<file path="config.mk">
export PLATFORM = asap7
export DESIGN_NAME = branch_predict_ctrl_flat
export DESIGN_NICKNAME = d
export VERILOG_FILES = /design/src/rtl/branch_predict_ctrl_pkg.sv /design/src/rtl/branch_predict_ctrl_if.sv /design/src/rtl/branch_predict_ctrl_bp_tables.sv /design/src/rtl/branch_predict_ctrl.sv /design/src/flat_wrapper.sv
export SDC_FILE = /design/constraint.sdc
export NUM_CORES = 2
export LEC_CHECK = 0
export ABC_CLOCK_PERIOD_IN_PS = 1215
export BUFFER_PORTS_ARGS = -buffer_cell BUFx2_ASAP7_75t_R
export CAP_MARGIN = 10
export CORE_MARGIN = 3
export CORE_UTILIZATION = 55
export CORNER = TC
export DETAILED_ROUTE_END_ITERATION = 10
export GPL_TIMING_DRIVEN = 0
export MAX_ROUTING_LAYER = M5
export PLACE_DENSITY = 0.73
export SLEW_MARGIN = 10
export SYNTH_ARGS = -nofsm -noshare
export SYNTH_HDL_FRONTEND = slang
export SYNTH_HIERARCHICAL = 1
export SYNTH_MINIMUM_KEEP_SIZE = 0
export SYNTH_SLANG_ARGS = --single-unit
</file>
<file path="constraint.sdc">
# times in ps, capacitances in fF
create_clock -name clk -period 1215 [get_ports clk]
set_input_delay 60.75 -clock clk [delete_from_list [all_inputs] [get_ports clk]]
set_output_delay 60.75 -clock clk [all_outputs]
set_load 2 [all_outputs]
</file>
<file path="src/rtl/branch_predict_ctrl_pkg.sv">
// Shared types for the branch predictor: BHT counter, controller state, counter update.
// Latency: n/a (types and a pure function only).
// Backpressure: n/a.
package branch_predict_ctrl_pkg;

  typedef logic [1:0] bht_ctr_t;

  typedef enum logic [1:0] {
    INIT  = 2'd0,
    IDLE  = 2'd1,
    FLUSH = 2'd2
  } bp_state_t;

  // Weakly not-taken: one taken outcome is enough to flip the prediction.
  localparam bht_ctr_t BHT_WNT = 2'b01;

  // Two-bit saturating counter step toward the resolved outcome.
  function automatic bht_ctr_t sat_update(bht_ctr_t ctr, logic taken);
    if (taken) begin
      return (ctr == 2'b11) ? ctr : ctr + 2'b01;
    end
    return (ctr == 2'b00) ? ctr : ctr - 2'b01;
  endfunction

endpackage

</file>
<file path="src/rtl/branch_predict_ctrl_if.sv">
// Fetch-side prediction bus and execute-side resolution bus of the branch predictor.
// Latency: n/a (wires only).
// Backpressure: none; the core samples predictions combinationally.
interface branch_predict_ctrl_if #(
  parameter int XLEN = 32
);
  logic            fetch_valid;
  logic [XLEN-1:0] fetch_pc;
  logic            pred_taken;
  logic [XLEN-1:0] pred_target;

  logic            ex_valid;
  logic            ex_is_branch;
  logic [XLEN-1:0] ex_pc;
  logic            ex_take_branch;
  logic [XLEN-1:0] ex_target;
  logic            ex_pred_taken;
  logic [XLEN-1:0] ex_pred_target;

  // Core pipeline side
  modport master (
    output fetch_valid, fetch_pc,
    output ex_valid, ex_is_branch, ex_pc, ex_take_branch, ex_target,
    output ex_pred_taken, ex_pred_target,
    input  pred_taken, pred_target
  );

  // Predictor side
  modport slave (
    input  fetch_valid, fetch_pc,
    input  ex_valid, ex_is_branch, ex_pc, ex_take_branch, ex_target,
    input  ex_pred_taken, ex_pred_target,
    output pred_taken, pred_target
  );
endinterface

</file>
<file path="src/rtl/branch_predict_ctrl_bp_tables.sv">
// BHT + direct-mapped BTB storage: one combinational lookup port, one clocked write port.
// Latency: lookup 0 cycles; writes visible the cycle after wr_en_i (no read bypass).
// Backpressure: none; a write is accepted every cycle wr_en_i is high.
module bp_tables
  import branch_predict_ctrl_pkg::*;
#(
  parameter int XLEN    = 32,
  parameter int ENTRIES = 64,
  localparam int INDEX_W = $clog2(ENTRIES),
  localparam int TAG_W   = XLEN - INDEX_W - 2
) (
  input  logic               clk,
  input  logic [INDEX_W-1:0] rd_idx_i,
  input  logic [TAG_W-1:0]   rd_tag_i,
  output logic               rd_taken_o,
  output logic               rd_hit_o,
  output logic [XLEN-1:0]    rd_target_o,
  input  logic               wr_en_i,
  input  logic               wr_init_i,
  input  logic [INDEX_W-1:0] wr_idx_i,
  input  logic               wr_taken_i,
  input  logic [TAG_W-1:0]   wr_tag_i,
  input  logic [XLEN-1:0]    wr_target_i
);

  bht_ctr_t         bht_q     [ENTRIES];
  logic             btb_vld_q [ENTRIES];
  logic [TAG_W-1:0] btb_tag_q [ENTRIES];
  logic [XLEN-1:0]  btb_tgt_q [ENTRIES];

  assign rd_taken_o  = bht_q[rd_idx_i][1];
  assign rd_hit_o    = btb_vld_q[rd_idx_i] && (btb_tag_q[rd_idx_i] == rd_tag_i);
  assign rd_target_o = btb_tgt_q[rd_idx_i];

  // Init sweep clears one entry; otherwise train the counter and learn taken targets
  always_ff @(posedge clk) begin
    if (wr_en_i) begin
      if (wr_init_i) begin
        bht_q[wr_idx_i]     <= BHT_WNT;
        btb_vld_q[wr_idx_i] <= 1'b0;
      end else begin
        bht_q[wr_idx_i] <= sat_update(bht_q[wr_idx_i], wr_taken_i);
        if (wr_taken_i) begin
          btb_vld_q[wr_idx_i] <= 1'b1;
          btb_tag_q[wr_idx_i] <= wr_tag_i;
          btb_tgt_q[wr_idx_i] <= wr_target_i;
        end
      end
    end
  end

endmodule

</file>
<file path="src/rtl/branch_predict_ctrl.sv">
// Branch predictor controller: fetch prediction, execute-side training, mispredict flush/redirect.
// Latency: prediction 0 cycles; mispredict to redirect_o 1 cycle; flush_o held FLUSH_CYCLES.
// Backpressure: none; resolutions arriving during INIT or FLUSH are dropped as wrong-path.
module branch_predict_ctrl
  import branch_predict_ctrl_pkg::*;
#(
  parameter int XLEN         = 32,
  parameter int BHT_ENTRIES  = 64,
  parameter int FLUSH_CYCLES = 2
) (
  input  logic                  clk,
  input  logic                  rst_n,
  branch_predict_ctrl_if.slave  bp,
  output logic                  ready_o,
  output logic                  flush_o,
  output logic                  redirect_o,
  output logic [XLEN-1:0]       redirect_pc,
  output logic [31:0]           mispredict_cnt
);

  localparam int INDEX_W = $clog2(BHT_ENTRIES);
  localparam int TAG_W   = XLEN - INDEX_W - 2;
  localparam int FC_W    = (FLUSH_CYCLES > 1) ? $clog2(FLUSH_CYCLES) : 1;
  localparam logic [INDEX_W-1:0] LAST_IDX = INDEX_W'(BHT_ENTRIES - 1);
  localparam logic [FC_W-1:0]    FC_LOAD  = FC_W'(FLUSH_CYCLES - 1);

  bp_state_t          state_q, state_d;
  logic [INDEX_W-1:0] init_idx_q, init_idx_d;
  logic [FC_W-1:0]    flush_cnt_q, flush_cnt_d;
  logic               flush_q, flush_d;
  logic               redirect_q, redirect_d;
  logic [XLEN-1:0]    redirect_pc_q, redirect_pc_d;
  logic [31:0]        cnt_q, cnt_d;

  logic               rd_taken, rd_hit;
  logic [XLEN-1:0]    rd_target;
  logic               wr_en, wr_init;
  logic [INDEX_W-1:0] wr_idx;
  logic               resolve, mispredict;

  assign resolve    = bp.ex_valid && bp.ex_is_branch;
  assign mispredict = (bp.ex_take_branch != bp.ex_pred_taken) ||
                      (bp.ex_take_branch && bp.ex_pred_taken &&
                       (bp.ex_target != bp.ex_pred_target));

  bp_tables #(.XLEN(XLEN), .ENTRIES(BHT_ENTRIES)) u_tables (
    .clk         (clk),
    .rd_idx_i    (bp.fetch_pc[INDEX_W+1:2]),
    .rd_tag_i    (bp.fetch_pc[XLEN-1:INDEX_W+2]),
    .rd_taken_o  (rd_taken),
    .rd_hit_o    (rd_hit),
    .rd_target_o (rd_target),
    .wr_en_i     (wr_en),
    .wr_init_i   (wr_init),
    .wr_idx_i    (wr_idx),
    .wr_taken_i  (bp.ex_take_branch),
    .wr_tag_i    (TAG_W'(bp.ex_pc[XLEN-1:INDEX_W+2])),
    .wr_target_i (bp.ex_target)
  );

  // Tables hold garbage until the sweep finishes, so predictions are suppressed in INIT
  assign bp.pred_taken  = bp.fetch_valid && (state_q != INIT) && rd_taken && rd_hit;
  assign bp.pred_target = bp.pred_taken ? rd_target : bp.fetch_pc + XLEN'(4);

  assign ready_o        = (state_q != INIT);
  assign flush_o        = flush_q;
  assign redirect_o     = redirect_q;
  assign redirect_pc    = redirect_pc_q;
  assign mispredict_cnt = cnt_q;

  // State and registered recovery outputs
  always_ff @(posedge clk or negedge rst_n) begin
    if (!rst_n) begin
      state_q       <= INIT;
      init_idx_q    <= '0;
      flush_cnt_q   <= '0;
      flush_q       <= 1'b0;
      redirect_q    <= 1'b0;
      redirect_pc_q <= '0;
      cnt_q         <= '0;
    end else begin
      state_q       <= state_d;
      init_idx_q    <= init_idx_d;
      flush_cnt_q   <= flush_cnt_d;
      flush_q       <= flush_d;
      redirect_q    <= redirect_d;
      redirect_pc_q <= redirect_pc_d;
      cnt_q         <= cnt_d;
    end
  end

  // Next state, table write control and mispredict recovery sequencing
  always_comb begin
    state_d       = state_q;
    init_idx_d    = init_idx_q;
    flush_cnt_d   = flush_cnt_q;
    flush_d       = flush_q;
    redirect_d    = 1'b0;
    redirect_pc_d = redirect_pc_q;
    cnt_d         = cnt_q;
    wr_en         = 1'b0;
    wr_init       = 1'b0;
    wr_idx        = bp.ex_pc[INDEX_W+1:2];
    unique case (state_q)
      INIT: begin
        wr_en      = 1'b1;
        wr_init    = 1'b1;
        wr_idx     = init_idx_q;
        init_idx_d = init_idx_q + 1'b1;
        flush_d    = 1'b0;
        if (init_idx_q == LAST_IDX) state_d = IDLE;
      end
      IDLE: begin
        if (resolve) begin
          wr_en = 1'b1;
          if (mispredict) begin
            flush_d       = 1'b1;
            redirect_d    = 1'b1;
            redirect_pc_d = bp.ex_take_branch ? bp.ex_target : bp.ex_pc + XLEN'(4);
            cnt_d         = cnt_q + 32'd1;
            flush_cnt_d   = FC_LOAD;
            state_d       = FLUSH;
          end
        end
      end
      FLUSH: begin
        if (flush_cnt_q == '0) begin
          flush_d = 1'b0;
          state_d = IDLE;
        end else begin
          flush_cnt_d = flush_cnt_q - 1'b1;
        end
      end
      default: state_d = INIT;
    endcase
  end

endmodule

</file>
<file path="src/flat_wrapper.sv">
// flat-port wrapper written by rule: the top's interface ports become plain ports
module branch_predict_ctrl_flat import branch_predict_ctrl_pkg::*;
#(
  parameter int XLEN         = 32,
  parameter int BHT_ENTRIES  = 64,
  parameter int FLUSH_CYCLES = 2
)
  (clk, rst_n, ready_o, flush_o, redirect_o, redirect_pc, mispredict_cnt, bp_fetch_valid, bp_fetch_pc, bp_ex_valid, bp_ex_is_branch, bp_ex_pc, bp_ex_take_branch, bp_ex_target, bp_ex_pred_taken, bp_ex_pred_target, bp_pred_taken, bp_pred_target);
  branch_predict_ctrl_if #(.XLEN(XLEN)) bp_i ();
  input  logic clk;
  input  logic rst_n;
  output logic ready_o;
  output logic flush_o;
  output logic redirect_o;
  output logic [XLEN-1:0] redirect_pc;
  output logic [31:0] mispredict_cnt;
  input wire logic [$bits(bp_i.fetch_valid)-1:0] bp_fetch_valid;
  input wire logic [$bits(bp_i.fetch_pc)-1:0] bp_fetch_pc;
  input wire logic [$bits(bp_i.ex_valid)-1:0] bp_ex_valid;
  input wire logic [$bits(bp_i.ex_is_branch)-1:0] bp_ex_is_branch;
  input wire logic [$bits(bp_i.ex_pc)-1:0] bp_ex_pc;
  input wire logic [$bits(bp_i.ex_take_branch)-1:0] bp_ex_take_branch;
  input wire logic [$bits(bp_i.ex_target)-1:0] bp_ex_target;
  input wire logic [$bits(bp_i.ex_pred_taken)-1:0] bp_ex_pred_taken;
  input wire logic [$bits(bp_i.ex_pred_target)-1:0] bp_ex_pred_target;
  output wire logic [$bits(bp_i.pred_taken)-1:0] bp_pred_taken;
  output wire logic [$bits(bp_i.pred_target)-1:0] bp_pred_target;
  assign bp_i.fetch_valid = bp_fetch_valid;
  assign bp_i.fetch_pc = bp_fetch_pc;
  assign bp_i.ex_valid = bp_ex_valid;
  assign bp_i.ex_is_branch = bp_ex_is_branch;
  assign bp_i.ex_pc = bp_ex_pc;
  assign bp_i.ex_take_branch = bp_ex_take_branch;
  assign bp_i.ex_target = bp_ex_target;
  assign bp_i.ex_pred_taken = bp_ex_pred_taken;
  assign bp_i.ex_pred_target = bp_ex_pred_target;
  assign bp_pred_taken = bp_i.pred_taken;
  assign bp_pred_target = bp_i.pred_target;
  branch_predict_ctrl #(.XLEN(XLEN), .BHT_ENTRIES(BHT_ENTRIES), .FLUSH_CYCLES(FLUSH_CYCLES)) u_core (.clk(clk), .rst_n(rst_n), .bp(bp_i), .ready_o(ready_o), .flush_o(flush_o), .redirect_o(redirect_o), .redirect_pc(redirect_pc), .mispredict_cnt(mispredict_cnt));
endmodule
</file>
**Word-level counts from Yosys, hierarchy flattened**

Memories as Yosys holds them, arrays and structs flattened.
Index checks and enable logic that the tools add are counted.

- Memories kept: 4
- Memory bits (writable): 3776
- Flip-flop bits (word level): 75
- Logic and storage cells: 88
- Input port bits: 135

Memory list:

| name | words | width | read ports | clocked after Yosys merged registers in | wr ports | line | source |
|---|---|---|---|---|---|---|---|
| u_core.u_tables.btb_tgt_q | 64 | 32 | 1 | 0 | 1 | branch_predict_ctrl_bp_tables.sv:29 | `logic [XLEN-1:0] btb_tgt_q [ENTRIES];` |
| u_core.u_tables.btb_tag_q | 64 | 24 | 1 | 0 | 1 | branch_predict_ctrl_bp_tables.sv:28 | `logic [TAG_W-1:0] btb_tag_q [ENTRIES];` |
| u_core.u_tables.bht_q | 64 | 2 | 2 | 0 | 1 | branch_predict_ctrl_bp_tables.sv:26 | `bht_ctr_t bht_q [ENTRIES];` |
| u_core.u_tables.btb_vld_q | 64 | 1 | 1 | 0 | 1 | branch_predict_ctrl_bp_tables.sv:27 | `logic btb_vld_q [ENTRIES];` |

- Reductions and logical operators: 17
- Equality and inequality tests: 11
- Mux-type cells: 40
- Add/sub/neg operators: 7
- Bitwise logic cells: 2

Operators with widths:

| kind | count |
|---|---|
| adder 32 x 3 -> 32 bit (second input constant) | 2 |
| two-way mux 32 bit | 2 |
| adder 32 x 1 -> 32 bit (second input constant) | 1 |
| inequality test 32 bit | 1 |
| == test 24 bit | 1 |
| two-way mux 1 bit | 22 |
| two-way mux 2 bit | 11 |
| AND reduction 4 bit | 2 |
| logical AND 1 bit | 7 |
| adder 6 x 1 -> 6 bit (second input constant) | 1 |
| == test 6 bit (second input constant) | 1 |
| two-way mux 6 bit | 1 |
| inequality test 2 x 1 -> 1 bit (second input constant) | 3 |
| case mux 2 bit (3 select lines) | 1 |
| AND reduction 3 bit | 2 |
| == test 2 bit (second input constant) | 2 |
| logical NOT 2 bit | 2 |
| case mux 1 bit (2 select lines) | 2 |
| nonzero test 2 bit | 2 |
| case mux 1 bit (3 select lines) | 1 |
| nonzero test 3 bit | 1 |
| adder 2 x 1 -> 2 bit (second input constant) | 1 |
| == test 2 x 1 -> 1 bit (second input constant) | 1 |
| inequality test 2 bit (second input constant) | 1 |
| 5 further kinds | 6 |

**Logic depth before layout (Yosys ltp)**

An unclocked memory read counts as a cell.

- Word-level depth: 10
- Mapped depth: 20

**Modules after synthesis**

The synthesis kept the hierarchy.

By module, submodules not included:

| module | sequential area each (µm²) | instances | area each (µm²) | cells an instance |
|---|---|---|---|---|
| bp_tables | 1101.082 | 1 | 2527.283 | 20001 |
| branch_predict_ctrl | 28.431 | 1 | 90.323 | 703 |

**Least setup slack after synthesis**

No wires, ideal clock.

- Path kind: input -> output
- From: input bp_fetch_pc[2]
- To: output bp_pred_target[22]
- Cell stages on the path: 18
- Setup slack: 549.8 ps
- Data arrival time: 604.5 ps
- Required time: 1154.2 ps
- Buffers on the path: 3
- Cells stage by stage: BUFx6f INVx3 BUFx3 BUFx2 OA211x2 AOI211x1 OA221x2 OR4x1 XNOR2x2 AND5x1 AND4x1 AND5x1 AND5x2 AND3x1 NAND2x1 INVx1 NOR2x1 AO21x1

- Cells in the longest elaborated chain, start to end: 5
- Elaborated cells between the ends (all ways): 10
- Classes of those cells: 1 x add/sub; 1 x eq/ne; 1 x mux; 3 x reduce/logical; 4 x memory

RTL lines:

| what | line | source |
|---|---|---|
| start, declared | flat_wrapper.sv:18 | `input wire logic [$bits(bp_i.fetch_pc)-1:0] bp_fetch_pc;` |
| memory read (64 x 24 bit) | n/a |  |
| == test 24 bit | branch_predict_ctrl_bp_tables.sv:32 | `assign rd_hit_o = btb_vld_q[rd_idx_i] && (btb_tag_q[rd_idx_i] == rd_tag_i);` |
| logical AND 1 bit (*) | branch_predict_ctrl_bp_tables.sv:32 |  |
| net u_core.rd_hit | branch_predict_ctrl.sv:35 | `logic rd_taken, rd_hit;` |
| logical AND 1 bit (*) | branch_predict_ctrl.sv:62 | `assign bp.pred_taken = bp.fetch_valid && (state_q != INIT) && rd_taken && rd_hit;` |
| net bp_pred_taken | flat_wrapper.sv:26 | `output wire logic [$bits(bp_i.pred_taken)-1:0] bp_pred_taken;` |
| two-way mux 32 bit (*) | branch_predict_ctrl.sv:63 | `assign bp.pred_target = bp.pred_taken ? rd_target : bp.fetch_pc + XLEN'(4);` |
| end, declared | flat_wrapper.sv:27 | `output wire logic [$bits(bp_i.pred_target)-1:0] bp_pred_target;` |

Mark *: on every way through the listed nets, which the timed path passes. The rest lies on a longest branch.

**Worst setup path in the final report**

- From: input bp_fetch_pc[4]
- To: output bp_pred_target[22]

- Elaborated cells between the ends (all ways): 10
- Classes of those cells: 1 x add/sub; 1 x eq/ne; 1 x mux; 3 x reduce/logical; 4 x memory

RTL lines:

| what | line |
|---|---|
| memory read (64 x 2 bit) | n/a |
| net u_core.rd_taken | branch_predict_ctrl.sv:35 |
| logical AND 1 bit (2 in a row) | branch_predict_ctrl.sv:62 |
| two-way mux 32 bit | branch_predict_ctrl.sv:63 |

The timed path passes the listed nets, and every way through them passes these cells.

==> results by group <==
Route
  • DRC viols: 0
  • Average vias per placed instance: about 11
  • Drt initial violations: 9479
  • Routed vias: 250000
  • Initial DRT Pass Iterations: 9
  • M2 WL: 31700 microns
  • Final wirelength: ~140000 microns
  • WL/cell: 6.44 microns
  • M3 Wirelength: 58500 microns
  • Antenna Nets Post-Route: 0
  • M4 wire length: roughly 34000 microns

STA
  • Slew HR: between 30 and 40%
  • Final min period: 1221 ps
  • Max Slew Vio Count: 0
  • Fmax: 819 MHz
  • Clock Skew: between 10 and 15 ps
  • RSZ-0062 raised after global routing: false
  • Final period utilization: 100%
  • Worst slew pin tran: between 200 and 250 ps
  • Setup violators final: 2
  • Final Hold Slack: 29.9 ps
  • Fin. Hold Viols: 0
  • Final WS setup: -5.78 ps
  • Final setup TNS: -9.18 ps

Synth
  • Primary FF master, synth: DFFHQNx1
  • Synth cell types: 54
  • Synth area leader: DFFHQNx1
  • Cells after Synth: 20700
  • Most frequent cell after synthesis: AO21x1
  • Synth area leaders: DFFHQNx1 42%, AO21x1 18%, NOR2x1 12%
  • Synth top area share: 42.1%
  • Seq/Total Area, Yosys: a little over two fifths
  • Ys async rst share: roughly 2%
  • Yosys warns: 34
  • Synth Cell Area: 2620 sq um
  • Avg Cell Area, Syn: about 0.13 sq um
  • Most common library cells after synthesis: 5494 x AO21x1, 3776 x DFFHQNx1, 3557 x NOR2x1
  • Yosys reg bits: 3851

CTS
  • CTS Buffer Depth: 4
  • Clk sinks: 3851
  • Skew-Pair Late Insertion Delay: 140 ps
  • Cts repair resizes: 0
  • Max H-tree Level: 4
  • Clock Root Buffer: BUFx16f
  • Hold buffers post-CTS: 201
  • TritonCTS Buffers: 204
  • Post-CTS setup buffer count: 0
  • CTS tree: done
  • Clock-pin slew on the worst setup and hold paths: 18 ps

Placement
  • HPWL after DPL: 103000 microns
  • # port buffers: ~230
  • Dpl cells: 21800
  • Area of placed instances: 2660 sq um
  • Placer Congestion: 0.979
  • Placement Setup Slack: 122 ps

Floorplanning
  • Die H: 75.0 microns
  • Row cnt: 254
  • Core area: approximately 4700 sq um
  • Die X: 75.0 microns
  • Die ar.: 5620 sq um
  • IO Pins: 235
  • Initial core utilization: a little under three fifths

Global route
  • Vias in the first global route: 180000
  • Total GRT Usage: 37.4%
  • Grt total ovfl: 0
  • Largest net degree at the start of global routing: 42
  • First-pass GRT wire length: 175000 microns

Final layout
  • Layout Cells excl Fill: ~22000
  • Final net count: 21600
  • ANT cells: 0
  • Share of layout cells above drive strength 1: 26.7%
  • Fillers: 24900
  • Final instance area: between 2000 and 3000 sq um
  • Final core occ: around 59%
  • Area growth, synth to finish: 6.63%

Min path
  • Worst hold path type: input pin to flip-flop
  • Hold Path Depth: 4
  • Worst hold start: bp_ex_target[11]
  • WHS Endpoint: u_core/u_tables/btb_tgt_q[62][11]

Power
  • Peak VDD IR: 2560 uV
  • Power Dens Cells: 5610 nW/um^2
  • LEAKAGE: 2580 nW
  • Total chip power: 15.7 mW

Setup path
  • Reg-to-Reg Start: u_core/state_q[1]
  • Reg-to-reg slack, setup: 411 ps
  • Crit Path Max Fanout: 10
  • Cells on worst reg2reg path: 16
  • Reg-to-reg critical path endpoint: u_core/u_tables/btb_tag_q[32][18]
  • Critical path's largest stage delay: 86 ps
  • CP Cell Sequence: BUFx2 > INVx1 > BUFx2 > BUFx2 > BUFx2 > BUFx2 > BUFx2 > BUFx2 > OAI21x1 > AND3x1 > OR3x1 > INVx1 > OR3x1 > OA21x2 > AND3x1 > NAND2x1 > INVx1 > NOR2x1 > AO21x1 > BUFx2
  • Worst path most repeated cell: BUFx2
  • Arrival @ worst endpoint: 1160 ps
  • Startpoint types: input pin
  • CP max stage cell: BUFx2
  • Nature of the critical path endpoint: output port
  • Crit path kind: input pin to output port
  • CP Data Required Time: around 1200 ps

Run status
  • Outcome: complete, but fails checks
  • Failing checks: negative setup slack

Run
  • Maxcap violations: 0
## cell usage in the layout, fill, tap and decap left out, types with 146 or more instances in the layout
master and count:
NOR2x1 3557, AO21x1 5494, BUFx24 213, AND3x1 316
OR2x2 370, OA211x2 890, NAND2x1 844, OR3x1 260
INVx1 738, BUFx2 2459, OAI21x1 146, DFFHQNx1 3776
AND2x2 1115, OA21x2 204
## registers in the layout (all words and copies together) (netlist names)
register and count:
u_core/flush_cnt_q 1, u_core/flush_o 1, u_core/init_idx_q 6, u_core/mispredict_cnt 32, u_core/redirect_o 1, u_core/redirect_pc 32, u_core/state_q 2, u_core/u_tables/bht_q 128
u_core/u_tables/btb_tag_q 1536, u_core/u_tables/btb_tgt_q 2048, u_core/u_tables/btb_vld_q 64
## how the worst max path moves through the flow
stage / start / end / slack [ps] / depth (start not counted)
2_1_floorplan: bp_fetch_pc[2] / bp_pred_target[22] / 550 / 18
3_3_place_gp: bp_fetch_pc[3] / bp_pred_target[22] / 123 / 20
3_5_place_dp: bp_fetch_pc[3] / bp_pred_target[22] / 122 / 20
4_1_cts: bp_fetch_pc[3] / bp_pred_target[22] / 121 / 20
5_1_grt: bp_fetch_pc[3] / bp_pred_target[22] / 95 / 20
6_report: bp_fetch_pc[4] / bp_pred_target[22] / -6 / 20
## cell families (layout without fill, tap and decap cells)
family / after synthesis / in the layout / synth area share, %
AOI/OAI and AO/OA: 7210 / 7210 / 26.4
xor gates and xnor gates: 126 / 126 / 0.774
adders and majority gates: 2 / 2 / 0.0100
buffers and inverters: 2862 / 3669 / 7.27
DFF: 3851 / 3851 / 43.2
other: 1 / 75 / 0.00167
and+or+nand+nor: 6652 / 6652 / 22.4
## power breakdown
part | leakage, nW | total (mW) | internal [mW] | switching [mW]
clock | 184 | 3.50 | 2.06 | 1.44
combinational | 1560 | 4.83 | 2.55 | 2.28
sequential | 833 | 7.34 | 6.33 | 1.01
total | 2580 | 15.7 | 10.9 | 4.72
## metal layers
| metal | track usage (%) | vias up | share of wire, % |
|---|---|---|---|
| M1 | - | 70600 | - |
| M2 | 50.7 | 130000 | 22 |
| M3 | 52.1 | 39800 | 41 |
| M4 | 19.9 | 10300 | 24 |
| M5 | 20.9 | 0 | 14 |
| M6 | - | 0 | 0 |
| M7 | - | - | 0 |
## critical path, delay by kind of cell
kind	cells	cell delay [ps]
buf+inv	11	682
compound gates	3	98
simple gates	6	232
## layout make-up
class | count | area [sq um] | area share, %
Multi-Input combinational cell | 14000 | 1300 | 46.5
Clock buffer | 328 | 112 | 4.02
Timing Repair Buffer | 436 | 32.2 | 1.15
Tap cell | 764 | 22.3 | 0.798
Inverter | 741 | 32.5 | 1.16
Buffer | 2121 | 158 | 5.65
Sequential cell | 3851 | 1130 | 40.5
Tie cell | 75 | 3.28 | 0.118
Clock inverter | 43 | 3.73 | 0.134
(Power assumes the default switching activity.)
